`config.mk`:
```
export PLATFORM = ihp-sg13g2
export DESIGN_NAME = y86_writeback_stage_flat
export DESIGN_NICKNAME = d
export VERILOG_FILES = /design/src/rtl/y86_writeback_stage_if.sv /design/src/rtl/y86_writeback_stage.sv /design/src/flat_wrapper.sv
export SDC_FILE = /design/constraint.sdc
export NUM_CORES = 1
export LEC_CHECK = 0
export BUFFER_PORTS_ARGS = -buffer_cell sg13g2_buf_4
export CORE_UTILIZATION = 50
export CTS_CLUSTER_SIZE = 4
export DETAILED_ROUTE_END_ITERATION = 8
export PLACE_DENSITY = 0.95
export SLEW_MARGIN = 20
export SYNTH_ARGS = -nofsm -noshare
export SYNTH_HDL_FRONTEND = slang
export SYNTH_SLANG_ARGS = --single-unit
```
`constraint.sdc`:
```
create_clock -name clk -period 1.3 [get_ports clk]
set_input_delay 0.26 -clock clk [delete_from_list [all_inputs] [get_ports clk]]
set_output_delay 0.26 -clock clk [all_outputs]
set_load 0.05 [all_outputs]
```
`src/rtl/y86_writeback_stage_if.sv`:
```
// rtl/y86_writeback_stage_if.sv - memory-to-writeback pipeline bundle and register-file/forwarding taps
interface y86_writeback_stage_if;
  logic [2:0]  m_stat;
  logic [3:0]  m_icode;
  logic [63:0] m_valE;
  logic [63:0] m_valM;
  logic [3:0]  m_dstE;
  logic [3:0]  m_dstM;
  logic        w_stall;
  logic        w_bubble;

  logic [3:0]  registernumber1;
  logic [3:0]  registernumber2;
  logic [63:0] val_write1;
  logic [63:0] val_write2;
  logic        wrEn;
  logic [3:0]  W_dstE;
  logic [3:0]  W_dstM;
  logic [63:0] W_valE;
  logic [63:0] W_valM;
  logic [3:0]  W_icode;
  logic [2:0]  cpu_stat;
  logic        halted;

  modport master (
    output m_stat, m_icode, m_valE, m_valM, m_dstE, m_dstM, w_stall, w_bubble,
    input  registernumber1, registernumber2, val_write1, val_write2, wrEn,
           W_dstE, W_dstM, W_valE, W_valM, W_icode, cpu_stat, halted
  );

  modport slave (
    input  m_stat, m_icode, m_valE, m_valM, m_dstE, m_dstM, w_stall, w_bubble,
    output registernumber1, registernumber2, val_write1, val_write2, wrEn,
           W_dstE, W_dstM, W_valE, W_valM, W_icode, cpu_stat, halted
  );
endinterface

```
`src/rtl/y86_writeback_stage.sv`:
```
// rtl/y86_writeback_stage.sv - Y86-64 W pipeline register, register-file write port and halt FSM
// Optional retired-instruction counter enabled by defining WB_RETIRE_COUNT_EN.
module y86_writeback_stage (
  input  logic                  clk,
  input  logic                  reset,
  y86_writeback_stage_if.slave  wb
`ifdef WB_RETIRE_COUNT_EN
  ,
  output logic [63:0]           retired
`endif
);

  localparam logic [2:0] STAT_BUB = 3'd0;
  localparam logic [2:0] STAT_AOK = 3'd1;
  localparam logic [2:0] STAT_HLT = 3'd2;
  localparam logic [2:0] STAT_ADR = 3'd3;
  localparam logic [2:0] STAT_INS = 3'd4;
  localparam logic [3:0] REG_NONE = 4'hF;
  localparam logic [3:0] I_NOP    = 4'h1;

  typedef enum logic {RUN, HALTED} state_t;

  state_t      state;
  logic [2:0]  halt_stat;
  logic [2:0]  w_stat;
  logic [3:0]  w_icode;
  logic [63:0] w_valE;
  logic [63:0] w_valM;
  logic [3:0]  w_dstE;
  logic [3:0]  w_dstM;

  logic w_advance;
  logic stop_now;
  logic write_en;
  logic same_dst;

  assign w_advance = (state == RUN) && !wb.w_stall;
  assign stop_now  = (state == RUN) &&
                     ((w_stat == STAT_HLT) || (w_stat == STAT_ADR) || (w_stat == STAT_INS));

  always_ff @(posedge clk or negedge reset) begin
    if (!reset) begin
      state     <= RUN;
      halt_stat <= STAT_AOK;
      w_stat    <= STAT_BUB;
      w_icode   <= I_NOP;
      w_valE    <= 64'd0;
      w_valM    <= 64'd0;
      w_dstE    <= REG_NONE;
      w_dstM    <= REG_NONE;
    end else begin
      if (w_advance) begin
        if (wb.w_bubble) begin
          w_stat  <= STAT_BUB;
          w_icode <= I_NOP;
          w_valE  <= 64'd0;
          w_valM  <= 64'd0;
          w_dstE  <= REG_NONE;
          w_dstM  <= REG_NONE;
        end else begin
          w_stat  <= wb.m_stat;
          w_icode <= wb.m_icode;
          w_valE  <= wb.m_valE;
          w_valM  <= wb.m_valM;
          w_dstE  <= wb.m_dstE;
          w_dstM  <= wb.m_dstM;
        end
      end
      // The faulting status is latched here because W may still take one more load on this edge.
      if (stop_now) begin
        state     <= HALTED;
        halt_stat <= w_stat;
      end
    end
  end

`ifdef WB_RETIRE_COUNT_EN
  always_ff @(posedge clk or negedge reset) begin
    if (!reset) begin
      retired <= 64'd0;
    end else if (w_advance && ((w_stat == STAT_AOK) || (w_stat == STAT_HLT))) begin
      retired <= retired + 64'd1;
    end
  end
`endif

  assign write_en = (state == RUN) && (w_stat == STAT_AOK) &&
                    ((w_dstE != REG_NONE) || (w_dstM != REG_NONE));
  // popq %rsp: both ports target the same register, the loaded value on the M port wins.
  assign same_dst = (w_dstE == w_dstM) && (w_dstE != REG_NONE);

  assign wb.wrEn            = write_en;
  assign wb.registernumber1 = same_dst ? REG_NONE : w_dstE;
  assign wb.registernumber2 = w_dstM;
  assign wb.val_write1      = w_valE;
  assign wb.val_write2      = w_valM;
  assign wb.W_dstE          = write_en ? w_dstE : REG_NONE;
  assign wb.W_dstM          = write_en ? w_dstM : REG_NONE;
  assign wb.W_valE          = w_valE;
  assign wb.W_valM          = w_valM;
  assign wb.W_icode         = w_icode;
  assign wb.halted          = (state == HALTED);
  assign wb.cpu_stat        = (state == HALTED) ? halt_stat :
                              ((w_stat == STAT_BUB) || (w_stat == STAT_AOK)) ? STAT_AOK : w_stat;

endmodule

```
`src/flat_wrapper.sv`:
```
// flat-port wrapper written by rule: the top's interface ports become plain ports
module y86_writeback_stage_flat 
  (clk, reset, wb_m_stat, wb_m_icode, wb_m_valE, wb_m_valM, wb_m_dstE, wb_m_dstM, wb_w_stall, wb_w_bubble, wb_registernumber1, wb_registernumber2, wb_val_write1, wb_val_write2, wb_wrEn, wb_W_dstE, wb_W_dstM, wb_W_valE, wb_W_valM, wb_W_icode, wb_cpu_stat, wb_halted);
  y86_writeback_stage_if wb_i ();
  input  logic clk;
  input  logic reset;
  input wire logic [$bits(wb_i.m_stat)-1:0] wb_m_stat;
  input wire logic [$bits(wb_i.m_icode)-1:0] wb_m_icode;
  input wire logic [$bits(wb_i.m_valE)-1:0] wb_m_valE;
  input wire logic [$bits(wb_i.m_valM)-1:0] wb_m_valM;
  input wire logic [$bits(wb_i.m_dstE)-1:0] wb_m_dstE;
  input wire logic [$bits(wb_i.m_dstM)-1:0] wb_m_dstM;
  input wire logic [$bits(wb_i.w_stall)-1:0] wb_w_stall;
  input wire logic [$bits(wb_i.w_bubble)-1:0] wb_w_bubble;
  output wire logic [$bits(wb_i.registernumber1)-1:0] wb_registernumber1;
  output wire logic [$bits(wb_i.registernumber2)-1:0] wb_registernumber2;
  output wire logic [$bits(wb_i.val_write1)-1:0] wb_val_write1;
  output wire logic [$bits(wb_i.val_write2)-1:0] wb_val_write2;
  output wire logic [$bits(wb_i.wrEn)-1:0] wb_wrEn;
  output wire logic [$bits(wb_i.W_dstE)-1:0] wb_W_dstE;
  output wire logic [$bits(wb_i.W_dstM)-1:0] wb_W_dstM;
  output wire logic [$bits(wb_i.W_valE)-1:0] wb_W_valE;
  output wire logic [$bits(wb_i.W_valM)-1:0] wb_W_valM;
  output wire logic [$bits(wb_i.W_icode)-1:0] wb_W_icode;
  output wire logic [$bits(wb_i.cpu_stat)-1:0] wb_cpu_stat;
  output wire logic [$bits(wb_i.halted)-1:0] wb_halted;
  assign wb_i.m_stat = wb_m_stat;
  assign wb_i.m_icode = wb_m_icode;
  assign wb_i.m_valE = wb_m_valE;
  assign wb_i.m_valM = wb_m_valM;
  assign wb_i.m_dstE = wb_m_dstE;
  assign wb_i.m_dstM = wb_m_dstM;
  assign wb_i.w_stall = wb_w_stall;
  assign wb_i.w_bubble = wb_w_bubble;
  assign wb_registernumber1 = wb_i.registernumber1;
  assign wb_registernumber2 = wb_i.registernumber2;
  assign wb_val_write1 = wb_i.val_write1;
  assign wb_val_write2 = wb_i.val_write2;
  assign wb_wrEn = wb_i.wrEn;
  assign wb_W_dstE = wb_i.W_dstE;
  assign wb_W_dstM = wb_i.W_dstM;
  assign wb_W_valE = wb_i.W_valE;
  assign wb_W_valM = wb_i.W_valM;
  assign wb_W_icode = wb_i.W_icode;
  assign wb_cpu_stat = wb_i.cpu_stat;
  assign wb_halted = wb_i.halted;
  y86_writeback_stage u_core (.clk(clk), .reset(reset), .wb(wb_i));
endmodule
```
**Word-level counts from Yosys, hierarchy flattened**

Index checks and enable logic that the tools add are counted.
W data, S select, Z words.

- Order comparisons: 0
- $add $sub $neg: 0
- $mul: 0
- Equal/unequal tests: 7
- Shift operators: 0
- Bitwise operators: 1
- Divide/modulo/power cells: 0
- Reduce and logical (&&, ||, !) cells: 11
- Multiplexer cells: 11

Operator list:

| cell | number |
|---|---|
| $mux W64 | 2 |
| $mux W4 | 6 |
| $mux W3 | 3 |
| $ne A4 B4 Y1 const B | 2 |
| $eq A3 B2 Y1 const B | 2 |
| $logic_and A1 B1 Y1 | 5 |
| $eq A4 B4 Y1 | 1 |
| $logic_or A1 B1 Y1 | 4 |
| $eq A3 B1 Y1 const B | 1 |
| $eq A3 B3 Y1 const B | 1 |
| $logic_not A3 Y1 | 1 |
| $logic_not A1 Y1 | 1 |
| $not A1 Y1 | 1 |

- Flip-flop bits (word level): 147
- Memories kept: 0
- Bits in latches: 0
- Bits in writable memories: 0
- Memory bits (read-only): 0
- Input port bits: 147
- Word-level logic and storage cells: 38

**Depth between registers and ports, before layout**

Gate-level depths: netlist of run 1.

- Depth in word-level cells: 4
- Depth in mapped cells: 6

**Worst setup path before layout of run 1**

OpenSTA, ideal clock, no wires.

- Path type: register -> output
- Start: register u_core.state, in the netlist u_core.wb.halted
- End: output wb_W_dstE[0]
- Arrival: 1,015 ps
- Buffers on the path: 1
- Path slack: 25 ps
- Stages on the path, launching flop included: 4
- Cells stage by stage: dfrbpq_1 > buf_8 > nor4_2 > nand2_1

- Longest elaborated chain between the ends: 4

Ends and longest elaborated chain:

| item | RTL line | source |
|---|---|---|
| from (decl) | y86_writeback_stage.sv:23 | `state_t state;` |
| from (signal assigned) | y86_writeback_stage.sv:43 | `state <= RUN;` |
| from (signal assigned) | y86_writeback_stage.sv:71 | `state <= HALTED;` |
| $not A1 Y1 | y86_writeback_stage.sv:87 | `assign write_en = (state == RUN) && (w_stat == STAT_AOK) &&` |
| $logic_and A1 B1 Y1 (2 in series) | y86_writeback_stage.sv:87 |  |
| $mux W4 | y86_writeback_stage.sv:97 | `assign wb.W_dstE = write_en ? w_dstE : REG_NONE;` |
| to (decl) | flat_wrapper.sv:20 | `output wire logic [$bits(wb_i.W_dstE)-1:0] wb_W_dstE;` |

No other way between the ends.

**Worst setup path in the final report of run 1**

- Start: register u_core.w_dstM[2], in the netlist u_core.wb.registernumber2[2]
- End: output wb_registernumber1[0]

- Longest elaborated chain between the ends: 3

Ends and longest elaborated chain:

| item | RTL line | source |
|---|---|---|
| from (decl) | y86_writeback_stage.sv:30 | `logic [3:0] w_dstM;` |
| from (signal assigned) | y86_writeback_stage.sv:66 | `w_dstM <= wb.m_dstM;` |
| $eq A4 B4 Y1 | y86_writeback_stage.sv:90 | `assign same_dst = (w_dstE == w_dstM) && (w_dstE != REG_NONE);` |
| $logic_and A1 B1 Y1 | y86_writeback_stage.sv:90 |  |
| $mux W4 | y86_writeback_stage.sv:93 | `assign wb.registernumber1 = same_dst ? REG_NONE : w_dstE;` |
| to (decl) | flat_wrapper.sv:15 | `output wire logic [$bits(wb_i.registernumber1)-1:0] wb_registernumber1;` |

No other way between the ends.

==> metrics.md, run 1 <==
| Metric | Value |
|---|---|
| Post-synthesis compound-gate area fraction | 11.0% |
| Failing checks | fanout limit, setup timing |
| Average via count per standard cell | 5.79 |
| Largest family of logic cells by synthesized area | simple AND/OR/NAND/NOR gates |
| Critical Path Sink Type | primary output |
| Dpl hpwl | 32.1 mm |
| Average size of a mapped cell | 16.0 µm² |
| First-pass GRT wire length | 62.0 mm |
| Clock root buffer | buf_8 |
| Final period utilization | 108% |
| Final ANT Viol Nets | 0 |
| Grt total ovfl | 0 |
| XOR/XNOR Fraction of Synth Area | 0.568% |
| Critical path type | reg2out |
| Leakage power | 522 nW |
| Placed instance area | 0.0186 mm² |
| H-tree depth | 5 |
| Total Routing Usage GR | 14.7% |
| Most frequent cells in the layout | buf_4, nand2_1, o21ai_1 |
| Seq/Total Area, Yosys | 56.3% |
| Tap cells | 0 |
| Design area | 0.0206 mm² |
| Total clock sinks | 147 |
| Diodes inserted | 0 |
| Register area | 0.00722 mm² |
| Netlist Area Pre-Place | 0.0128 mm² |
| Final Hold Vio Count | 0 |
| Worst-path cell chain | xnor2_1, nand4_1, buf_2, nand2_2, buf_8 |
| Post-synthesis instance total | 797 |
| Core area | 0.0247 mm² |
| Slew HR | 90.3% |
| Maximum number of pins on one net before global-route repair | 17 |
| Routed vias | 7,305 |
| I/O pins | 428 |
| Row Count | 41 |
| RSZ-0062 raised after global routing | true |
| Max-fanout violation count | 1 |
| Post-synthesis mux area share | 0.142% |
| Area growth from synthesis to layout | 61.2% |
| Worst Path Arrival | 1150 ps |
| Multi-input gate area | 0.00408 mm² |
| Slew Limit Fails | 0 |
| CTS hold repair buffers | 0 |
| Post-synthesis register bit count | 147 |
| Peak Freq | 711 MHz |
| Worst-Margin Slew | 244 ps |
| Worst setup SP type | register |
| Nets | 1,398 |
| Slowest stage cell, crit path | dfrbpq_2 |
| Die W | 195 µm |
| Most common cell after layout, fill and taps aside | buf_4 |
| Crit path time final | 1410 ps |
| Worst Path Required | 1040 ps |
| Fin Clk Skew | 4.73 ps |
| Starting Density | 51.8% |
| Crit-path max FO | 4 |
| Worst setup margin | -106 ps |
| Fraction of the mapped netlist area in simple logic gates | 19.7% |
| Maximum VDD drop | 9.68 mV |
| Clock latency on the worst-skew pair | 370 ps |
| GPL Wtd Cong | 0.631 |
| Share of cells above drive strength 1 | 43.3% |
| Clk slew on worst S/H paths | 30 ps |
| Non-filler cells, final | 1,262 |
| Num CTS Buffers | 49 |
| CP max stage delay | 200 ps |
| Outcome | finished, violations left |
| CTS Buffer Depth | 3 |
| Vias in the first global route | 7,180 |
| PortBufs | 427 |
| DR WL/cell | 34.5 µm |
| DRT iter0 DRCs | 544 |
| Fillers | 765 |
| Initial antenna violation count | 0 |
| Max_cap viols | 0 |
| Final WL | 43.6 mm |
| Dpl cells | 1,176 |
| Post-synth net total | 944 |
| CTS tree | built |
| Drt first pass iters | 5 |
| Synth unique cells | 22 |
| Worst hold-check path type | in2reg |
| Cell Pwr Density | 1420 mW/mm² |
| DRC Markers | 0 |
| Synth warnings | 1 |
| DIE AREA | 0.0380 mm² |
| Die Ht | 195 µm |
| Final setup fails | 13 |
[registers in the layout, indices dropped and copies added, names as in the netlist]
| register | flops |
|---|---|
| u_core.wb.W_icode | 4 |
| u_core.wb.W_valM | 64 |
| u_core.wb.registernumber2 | 4 |
| u_core.halt_stat | 3 |
| u_core.wb.halted | 1 |
| u_core.w_stat | 3 |
| u_core.wb.W_valE | 64 |
| u_core.w_dstE | 4 |
[stage by stage]
step	hold WS [ps]	utilization (%)	setup TNS [ps]	worst slack [ps]	power [mW]
after CTS	45.5	82.6	-518	-78.2	29.2
final	67.0	83.4	-673	-106	29.3
after global placement	275	75.1	0	175	23.0
after floorplan	279	-	0	25.3	18.2
after detailed placement	295	75.3	-4600	-156	23.4
after global routing	35.8	83.4	-1790	-198	30.1
[report_power, final]
group | switching, mW | total (mW) | internal, mW
sequential | 1.37 | 10.4 | 9.07
combinational | 8.87 | 13.5 | 4.66
clock | 1.65 | 5.33 | 3.68
total | 11.9 | 29.3 | 17.4
[per-layer routing]
layer	global-route usage [%]	wire length, µm	vias to the layer above
Metal5	0	48	-
Metal2	37.7	22600	3470
Metal1	-	-	3467
Metal3	21.8	18400	362
Metal4	1.22	2480	6
[cell type report]
cell class	instances	share of cell area [%]
Multi-Input combinational cell	463	19.8
Timing Repair Buffer	582	37.3
Sequential cell	147	35.1
Clock buffer	49	7.30
Inverter	8	0.220
Clock inverter	13	0.343
[cells by family (layout without fill, tap and decap cells)]
group,Yosys count,count (layout)
flops,147,147
xor+xnor,5,5
compound gates,151,151
simple gates,306,306
mux,1,1
buf+inv,187,652
[worst max-delay path: cells and delay by family, from the launching register on]
family	cells	cell delay [ps]
DFF	1	200
buffers and inverters	2	240
and+or+nand+nor	2	210
xor gates and xnor gates	1	130
[cell usage after synthesis]
master | n | area (µm²)
a21oi_1 | 3 | 27.2
and2_1 | 1 | 9.07
dfrbpq_1 | 147 | 7200
xnor2_1 | 5 | 72.6
nand4_1 | 1 | 10.9
nand2b_1 | 135 | 1220
o21ai_1 | 138 | 1250
buf_4 | 12 | 174
inv_1 | 7 | 38.1
mux2_1 | 1 | 18.1
or2_1 | 2 | 18.1
nor3_1 | 12 | 109
buf_8 | 4 | 94.3
inv_2 | 1 | 7.26
buf_16 | 1 | 45.4
nand2_1 | 150 | 1090
buf_1 | 143 | 1040
a21o_1 | 10 | 127
nor2_1 | 2 | 14.5
nor4_2 | 1 | 21.8
buf_2 | 19 | 172
nor4_1 | 2 | 21.8
[timing repair]
action	in CTS	in global routing
hold endpoints to repair	0	0
resized for setup	32	24
pin swaps	11	9
setup buffers	16	10
endpoints found under the setup margin	77	22
[path summary, 6_finish.rpt]
path / depth (start not counted) / to / slack [ps] / start
max: 5 / wb_registernumber1[0] / -110 / u_core.wb.registernumber2[2]$_DFFE_PN1P_
min: 3 / u_core.wb.W_valE[37]$_DFFE_PN0P_ / 70 / wb_m_valE[37]
max reg2reg: 7 / u_core.wb.registernumber2[1]$_DFFE_PN1P_ / 60 / u_core.wb.halted$_DFFE_PN0P_
min reg2reg: 2 / u_core.wb.W_icode[2]$_DFFE_PN0P_ / 300 / u_core.wb.W_icode[2]$_DFFE_PN0P_
max in group asynchronous: 3 / u_core.wb.W_valE[44]$_DFFE_PN0P_ / 690 / reset
min in group asynchronous: 2 / u_core.w_stat[0]$_DFFE_PN0P_ / 270 / reset
Note: power is estimated with default switching activity, not from simulation.
==> run 2: changes to the inputs <==
--- a/config.mk
+++ b/config.mk
@@ -5,11 +5,13 @@
 export SDC_FILE = /design/constraint.sdc
 export NUM_CORES = 1
 export LEC_CHECK = 0
+export ABC_AREA = 1
 export BUFFER_PORTS_ARGS = -buffer_cell sg13g2_buf_4
-export CORE_UTILIZATION = 50
+export CORE_UTILIZATION = 51
 export CTS_CLUSTER_SIZE = 4
 export DETAILED_ROUTE_END_ITERATION = 8
 export PLACE_DENSITY = 0.95
+export REMOVE_ABC_BUFFERS = 1
 export SLEW_MARGIN = 20
 export SYNTH_ARGS = -nofsm -noshare
 export SYNTH_HDL_FRONTEND = slang
==> metrics.md, run 2 <==
| Metric | Value |
|---|---|
| Outcome | finished, violations left |
| Failing checks | fanout limit, setup timing |
| Clock power share | 18.6% (+0.4 points) |
| Reg power frac | 35.3% (-0.3 points) |
| Dpl hpwl | 31.1 mm (-3.2%) |
| Clock latency on the worst-skew pair | 370 ps (about the same) |
| Fillers | 729 (-4.7%) |
| Worst-path cell chain | nor2_2, nand3_1, nor2_2, buf_8, nand2_2, buf_8 |
| Starting Density | 52.9% (+1.1 points) |
| Synth unique cells | 21 (-4.5%) |
| Peak Freq | 695 MHz (-2.3%) |
| Maximum VDD drop | 19.0 mV (+96%) |
| Post-synthesis compound-gate area fraction | 10.4% (-0.56 points) |
| Clk slew on worst S/H paths | 30 ps (about the same) |
| Critical path type | reg2out |
| Average via count per standard cell | 5.91 (+2.1%) |
| Tap cells | 0 (unchanged) |
| Top metal layer carrying routed signals | Metal5 |
| I/O pins | 428 (unchanged) |
| Worst-Margin Slew | 255 ps (+10.7 ps) |
| CP max stage delay | 190 ps (about the same) |
| Final Hold Vio Count | 0 (unchanged) |
| Final Util | 81.8% (-1.6 points) |
| Share of cells above drive strength 1 | 44.0% (+0.67 points) |
| WL Metal4 | 2.89 mm (+17%) |
| DIE AREA | 0.0380 mm² (+0.11%) |
| Pwr Total | 28.7 mW (-2.0%) |
| Count leader, synth | dfrbpq_1 |
| Max_cap viols | 0 (unchanged) |
| Slew HR | 89.8% (-0.43 points) |
| Drt first pass iters | 5 (unchanged) |
| Delay-heaviest family, CP | simple AND/OR/NAND/NOR gates |
| CTS tree | built |
| CTS Buffer Depth | 3 (unchanged) |
| Most common cell after layout, fill and taps aside | buf_4 |
| Total Routing Usage GR | 14.6% (-0.046 points) |
| Total clock sinks | 147 (unchanged) |
| Nets | 1,388 (-0.72%) |
| Slew Limit Fails | 0 (unchanged) |
| Critical Path Stages | 6 (+1) |
| Grt total ovfl | 0 (unchanged) |
| Worst setup SP type | register |
| DRT iter0 DRCs | 833 (+53%) |
| Maximum number of pins on one net before global-route repair | 17 (unchanged) |
| Area growth from synthesis to layout | 54.7% |
| Metal2 wire length | 23.3 mm (+3.1%) |
| Final setup fails | 14 (+1) |
| Die Ht | 195 µm (about the same) |
| Cell Pwr Density | 1420 mW/mm² (about the same) |
| Post-synth top flop | dfrbpq_1 |
| Routed vias | 7,398 (+1.3%) |
| Max-fanout violation count | 1 (unchanged) |
| Fin Clk Skew | 7.16 ps (+2.43 ps) |
| Post-synth top area share | 55.1% (-1.2 points) |
| Combinational power share | 46.2% (about the same) |
| Net switching power | 11.6 mW (-2.8%) |
| Worst Path Arrival | 1180 ps (+30 ps) |
| Netlist Area Pre-Place | 0.0131 mm² (+2.1%) |
| DRC Markers | 0 (unchanged) |
| Slowest stage cell, crit path | dfrbpq_2 |
| Fraction of the mapped netlist area in simple logic gates | 12.2% (-7.5 points) |
| Post-synthesis instance total | 800 (+0.38%) |
| Final ANT Viol Nets | 0 (unchanged) |
| Vias in the first global route | 7,321 (+2.0%) |
| Row Count | 41 (unchanged) |
| XOR/XNOR Fraction of Synth Area | 0.445% (-0.12 points) |
| Crit-path max FO | 6 (+2) |
| Diodes inserted | 0 (unchanged) |
| Largest family of logic cells by synthesized area | buffers and inverters |
| GPL Wtd Cong | 0.634 (+0.36%) |
| Reg2Reg Depth | 8 (+1) |
| Post-synthesis register bit count | 147 (unchanged) |
| Worst path bufs/invs | 2 (unchanged) |
| R2r setup slk | 60 ps (about the same) |
| Seq/Total Area, Yosys | 55.1% (-1.2 points) |
| Metal3 Wirelength | 17.3 mm (-6.1%) |
| First-pass GRT wire length | 62.0 mm (+0.12%) |
| Worst Path Required | 1040 ps (about the same) |
| Crit path time final | 1440 ps (+33.8 ps) |
| Synth warnings | 1 (unchanged) |
| Initial antenna violation count | 0 (unchanged) |
| DR WL/cell | 34.8 µm (+0.82%) |
| Critical Path Sink Type | primary output |
| Pint | 17.2 mW (-1.5%) |
| Die W | 195 µm (about the same) |
| CTS hold repair buffers | 0 (unchanged) |
| Most frequent cells in the layout | buf_4, inv_1, o21ai_1 |
| RSZ-0062 raised after global routing | true |
| Final WL | 43.6 mm (about the same) |
| Leakage power | 546 nW (+4.7%) |
| Synth area leaders | dfrbpq_1, o21ai_1, nand3_1 |
| Worst Hold Depth | 3 (unchanged) |
| Final period utilization | 111% (+2.6 points) |
| Switch share | 40.3% (-0.33 points) |
| Post-synthesis mux area share | 0% (-0.14 points) |
| Worst hold-check path type | in2reg |
| PortBufs | 427 (unchanged) |
| Average size of a mapped cell | 16.3 µm² (+1.7%) |
| Dpl ws | -197 ps (-41.8 ps) |
| H-tree depth | 5 (unchanged) |
| Clock root buffer | buf_8 |
| Post-synth top cells | dfrbpq_1, inv_1, o21ai_1, nand3_1, buf_1 |
| Worst setup margin | -139 ps (-33.8 ps) |
| Num CTS Buffers | 49 (unchanged) |
| Core area | 0.0247 mm² (unchanged) |
| Post-synth top area cell | dfrbpq_1 |
==> run 2: per-stage QoR <==
stage / hold slack [ps] / area [µm²] / TNS [ps] / cells
2_1_floorplan: 266 / 11000 / -351800 / 624
3_3_place_gp: 283 / 18200 / 0 / 1169
3_5_place_dp: 293 / 18200 / -1190 / 1172
4_1_cts: 39.8 / 20100 / -1160 / 1246
5_1_grt: 39.5 / 20200 / -2270 / 1252
6_report: 61.8 / 20200 / -1410 / 1252
==> run 2: cell families after synthesis <==
kind of cell	after synthesis
DFF	147
AOI/OAI and AO/OA	150
xor gates and xnor gates	4
buffers and inverters	323
and+or+nand+nor	176
==> run 2: final timing paths <==
check                                            startpoint                               end
max in group asynchronous                             reset  u_core.wb.W_valM[32]$_DFFE_PN0P_
min reg2reg                u_core.wb.W_icode[1]$_DFFE_PN0P_  u_core.wb.W_icode[1]$_DFFE_PN0P_
max                            u_core.w_stat[2]$_DFFE_PN0P_                      wb_W_dstM[2]
min in group asynchronous                             reset  u_core.wb.W_valE[33]$_DFFE_PN0P_
min                                           wb_m_valM[42]  u_core.wb.W_valM[42]$_DFFE_PN0P_
max reg2reg                    u_core.wb.halted$_DFFE_PN0P_  u_core.wb.W_valE[21]$_DFFE_PN0P_
==> run 2: power groups by stage <==
stage | registers [mW] | clock network [mW] | logic (mW)
floorplan | 15.0 | 0 | 2.05
global placement | 9.97 | 0 | 12.3
detailed placement | 10.0 | 0 | 12.6
CTS | 10.1 | 5.30 | 13.1
global route | 10.3 | 5.56 | 13.7
finish | 10.1 | 5.33 | 13.3
==> run 2: metal layers <==
layer	vias up	GRT usage, %
Metal1	3451	-
Metal2	3545	39.2
Metal3	390	20.2
Metal4	12	1.51
Metal5	-	0
==> run 2: what timing repair did <==
item | in CTS | in global routing
setup buffers | 13 | 7
pin swaps | 6 | 7
setup endpoints to repair | 23 | 30
gates resized for setup | 49 | 10
==> run 2: area by class of cell <==
type	count	area [µm²]	area share (%)
clock buffers	49	1500	7.45
flip-flops and latches	147	7220	35.7
clock inverters	13	70.8	0.350
multi-input cells	330	3090	15.3
inverters	147	822	4.07
repair buffers	566	7500	37.1
==> run 2: worst reg2reg max path, delay by kind of cell (launching register included) <==
kind	cells	stage delay, ps
buf+inv	5	590
simple gates	2	250
flops	1	190
compound gates	1	70
==> run 3: changes to the inputs <==
--- a/config.mk
+++ b/config.mk
@@ -5,11 +5,11 @@
 export SDC_FILE = /design/constraint.sdc
 export NUM_CORES = 1
 export LEC_CHECK = 0
-export ABC_AREA = 1
 export BUFFER_PORTS_ARGS = -buffer_cell sg13g2_buf_4
-export CORE_UTILIZATION = 51
+export CORE_UTILIZATION = 50
 export CTS_CLUSTER_SIZE = 4
 export DETAILED_ROUTE_END_ITERATION = 8
+export GPL_ROUTABILITY_DRIVEN = 0
 export PLACE_DENSITY = 0.95
 export REMOVE_ABC_BUFFERS = 1
 export SLEW_MARGIN = 20
==> metrics.md, run 3 (synthesis gave the netlist of run 1 again) <==
| Metric | Value |
|---|---|
| DRT iter0 DRCs | 858 (+3.0%) |
| CTS tree | built |
| Most frequent cells in the layout | buf_4, nand2_1, o21ai_1 |
| Maximum number of pins on one net before global-route repair | 17 (unchanged) |
| Core area | 0.0247 mm² (unchanged) |
| Num CTS Buffers | 49 (unchanged) |
| Max-fanout violation count | 1 (unchanged) |
| Reg power frac | 35.8% (+0.5 points) |
| Clk slew on worst S/H paths | 30 ps (about the same) |
| Initial antenna violation count | 0 (unchanged) |
| Worst reg2reg path startpoint | u_core.wb.halted$_DFFE_PN0P_ |
| Final setup fails | 14 (unchanged) |
| Failing checks | fanout limit, setup timing |
| Max_cap viols | 0 (unchanged) |
| Average via count per standard cell | 6.20 (+4.9%) |
| Vias in the first global route | 7,511 (+2.6%) |
| Tap cells | 0 (unchanged) |
| Total Routing Usage GR | 15.9% (+1.2 points) |
| Worst Path Required | 1040 ps (about the same) |
| Worst setup SP type | register |
| Routed vias | 7,725 (+4.4%) |
| Setup TNS | -1310 ps (+97.0 ps) |
| Grt total ovfl | 0 (unchanged) |
| Critical path type | reg2out |
| Reg2Reg Depth | 6 (-2) |
| Total clock sinks | 147 (unchanged) |
| Final WL | 47.7 mm (+9.6%) |
| Worst Hold Depth | 3 (unchanged) |
| Dpl hpwl | 31.5 mm (+1.2%) |
| R2r setup slk | -20 ps (-80 ps) |
| H-tree depth | 5 (unchanged) |
| Switch share | 41.4% (+1.1 points) |
| Worst Min Path Start | wb_m_valE[51] |
| DR WL/cell | 38.3 µm (+10%) |
| Diodes inserted | 0 (unchanged) |
| Most common cell after layout, fill and taps aside | buf_4 |
| Cell Pwr Density | 1460 mW/mm² (+2.9%) |
| Die W | 195 µm (about the same) |
| Net switching power | 12.3 mW (+6.2%) |
| Combinational power share | 45.9% (-0.3 points) |
| Slew HR | 89.4% (-0.38 points) |
| WHS Endpoint | u_core.wb.W_valE[51]$_DFFE_PN0P_ |
| Fin Clk Skew | 9.31 ps (+2.15 ps) |
| PortBufs | 427 (unchanged) |
| Nets | 1,382 (-0.43%) |
| WL Metal4 | 3.90 mm (+35%) |
| Clock power share | 18.3% (-0.3 points) |
| Worst Path Arrival | 1200 ps (+20 ps) |
| Area growth from synthesis to layout | 58.7% |
| Starting Density | 51.8% (-1.1 points) |
| DRC Markers | 0 (unchanged) |
| Metal3 Wirelength | 19.0 mm (+10%) |
| CTS hold repair buffers | 0 (unchanged) |
| Drt first pass iters | 5 (unchanged) |
| Final Hold Vio Count | 0 (unchanged) |
| Crit-path max FO | 7 (+1) |
| Non-filler cells, final | 1,246 (-0.48%) |
| Maximum VDD drop | 23.0 mV (+21%) |
| Design area | 0.0203 mm² (+0.45%) |
| Metal2 wire length | 24.8 mm (+6.2%) |
| CTS Buffer Depth | 3 (unchanged) |
| Critical Path Sink Type | primary output |
| RSZ-0062 raised after global routing | true |
| Share of cells above drive strength 1 | 41.6% (-2.4 points) |
| Clock latency on the worst-skew pair | 370 ps (about the same) |
| Final ANT Viol Nets | 0 (unchanged) |
| I/O pins | 428 (unchanged) |
| Final period utilization | 112% (+1.3 points) |
| Peak Freq | 687 MHz (-1.1%) |
| Dpl ws | 92.5 ps (+290 ps) |
| Worst hold-check path type | in2reg |
| First-pass GRT wire length | 66.4 mm (+7.1%) |
| Leakage power | 539 nW (-1.3%) |
| Row Count | 41 (unchanged) |
| Worst-Margin Slew | 265 ps (+9.43 ps) |
| Reg-to-Reg End | u_core.wb.W_valE[9]$_DFFE_PN0P_ |
| Dpl cells | 1,164 (-0.68%) |
| Slew Limit Fails | 0 (unchanged) |
| Outcome | finished, violations left |
| Clock root buffer | buf_8 |
| DIE AREA | 0.0380 mm² (-0.11%) |
| Crit path time final | 1460 ps (+16.7 ps) |
| Placed instance area | 0.0184 mm² (+1.1%) |
| Die Ht | 195 µm (about the same) |
| Worst setup margin | -156 ps (-16.7 ps) |
| Pint | 17.4 mW (+1.4%) |
==> run 3: final cells by class <==
| cell class | count | area [µm²] |
|---|---|---|
| inverter | 8 | 45.4 |
| timing repair buffer | 566 | 7400 |
| clock inverter | 13 | 70.8 |
| clock buffer | 49 | 1500 |
| fill | 761 | 4400 |
| multi-input combinational | 463 | 4050 |
| sequential | 147 | 7220 |
==> run 3: through the flow <==
step | hold slack (ps) | util (%) | power [mW]
floorplan | 280 | - | 17.5
global placement | 280 | 74.5 | 23.1
detailed placement | 295 | 74.6 | 23.4
CTS | 42.6 | 81.9 | 29.3
global route | 30.2 | 82.2 | 30.4
finish | 59.6 | 82.2 | 29.7
==> run 3: worst max-delay path by stage <==
stage                                         to  slack (ps)                         start
floorplan           u_core.w_dstE[0]$_DFFE_PN1P_       -2480  u_core.wb.halted$_DFFE_PN0P_
global placement                    wb_W_dstE[3]         190  u_core.w_stat[0]$_DFFE_PN0P_
detailed placement                  wb_W_dstE[3]          90  u_core.w_stat[0]$_DFFE_PN0P_
CTS                                      wb_wrEn        -130  u_core.w_stat[0]$_DFFE_PN0P_
global route                        wb_W_dstE[3]        -220  u_core.w_stat[0]$_DFFE_PN0P_
finish                              wb_W_dstE[3]        -160  u_core.w_stat[2]$_DFFE_PN0P_
==> run 3: repair_timing <==
| item | 4_1_cts | 5_1_grt |
|---|---|---|
| pin swaps | 8 | 6 |
| setup buffers | 17 | 3 |
| cloned | 0 | 0 |
| endpoints found under the setup margin | 15 | 14 |
| resized for setup | 24 | 10 |
==> run 3: per-layer routing <==
metal / vias up / part of all wire [%] / GRT usage [%]
Metal3: 465 / 40 / 22.0
Metal5: - / 0.10 / 0
Metal4: 10 / 8.2 / 1.46
Metal1: 3448 / - / -
Metal2: 3802 / 52 / 42.5
==> run 3: power by group through the flow <==
stage / logic (mW) / registers (mW) / clock network (mW)
final: 13.6 / 10.6 / 5.43
after global routing: 14.0 / 10.8 / 5.64
after floorplan: 1.43 / 16.0 / 0
after CTS: 13.4 / 10.5 / 5.32
after global placement: 12.7 / 10.4 / 0
after detailed placement: 13.0 / 10.5 / 0
==> run 3: critical path, cell delays in order (launching register included) <==
cell      delay, ps
dfrbpq_2        220
nor4_2          190
buf_2           160
nand2_1         110
buf_4           140
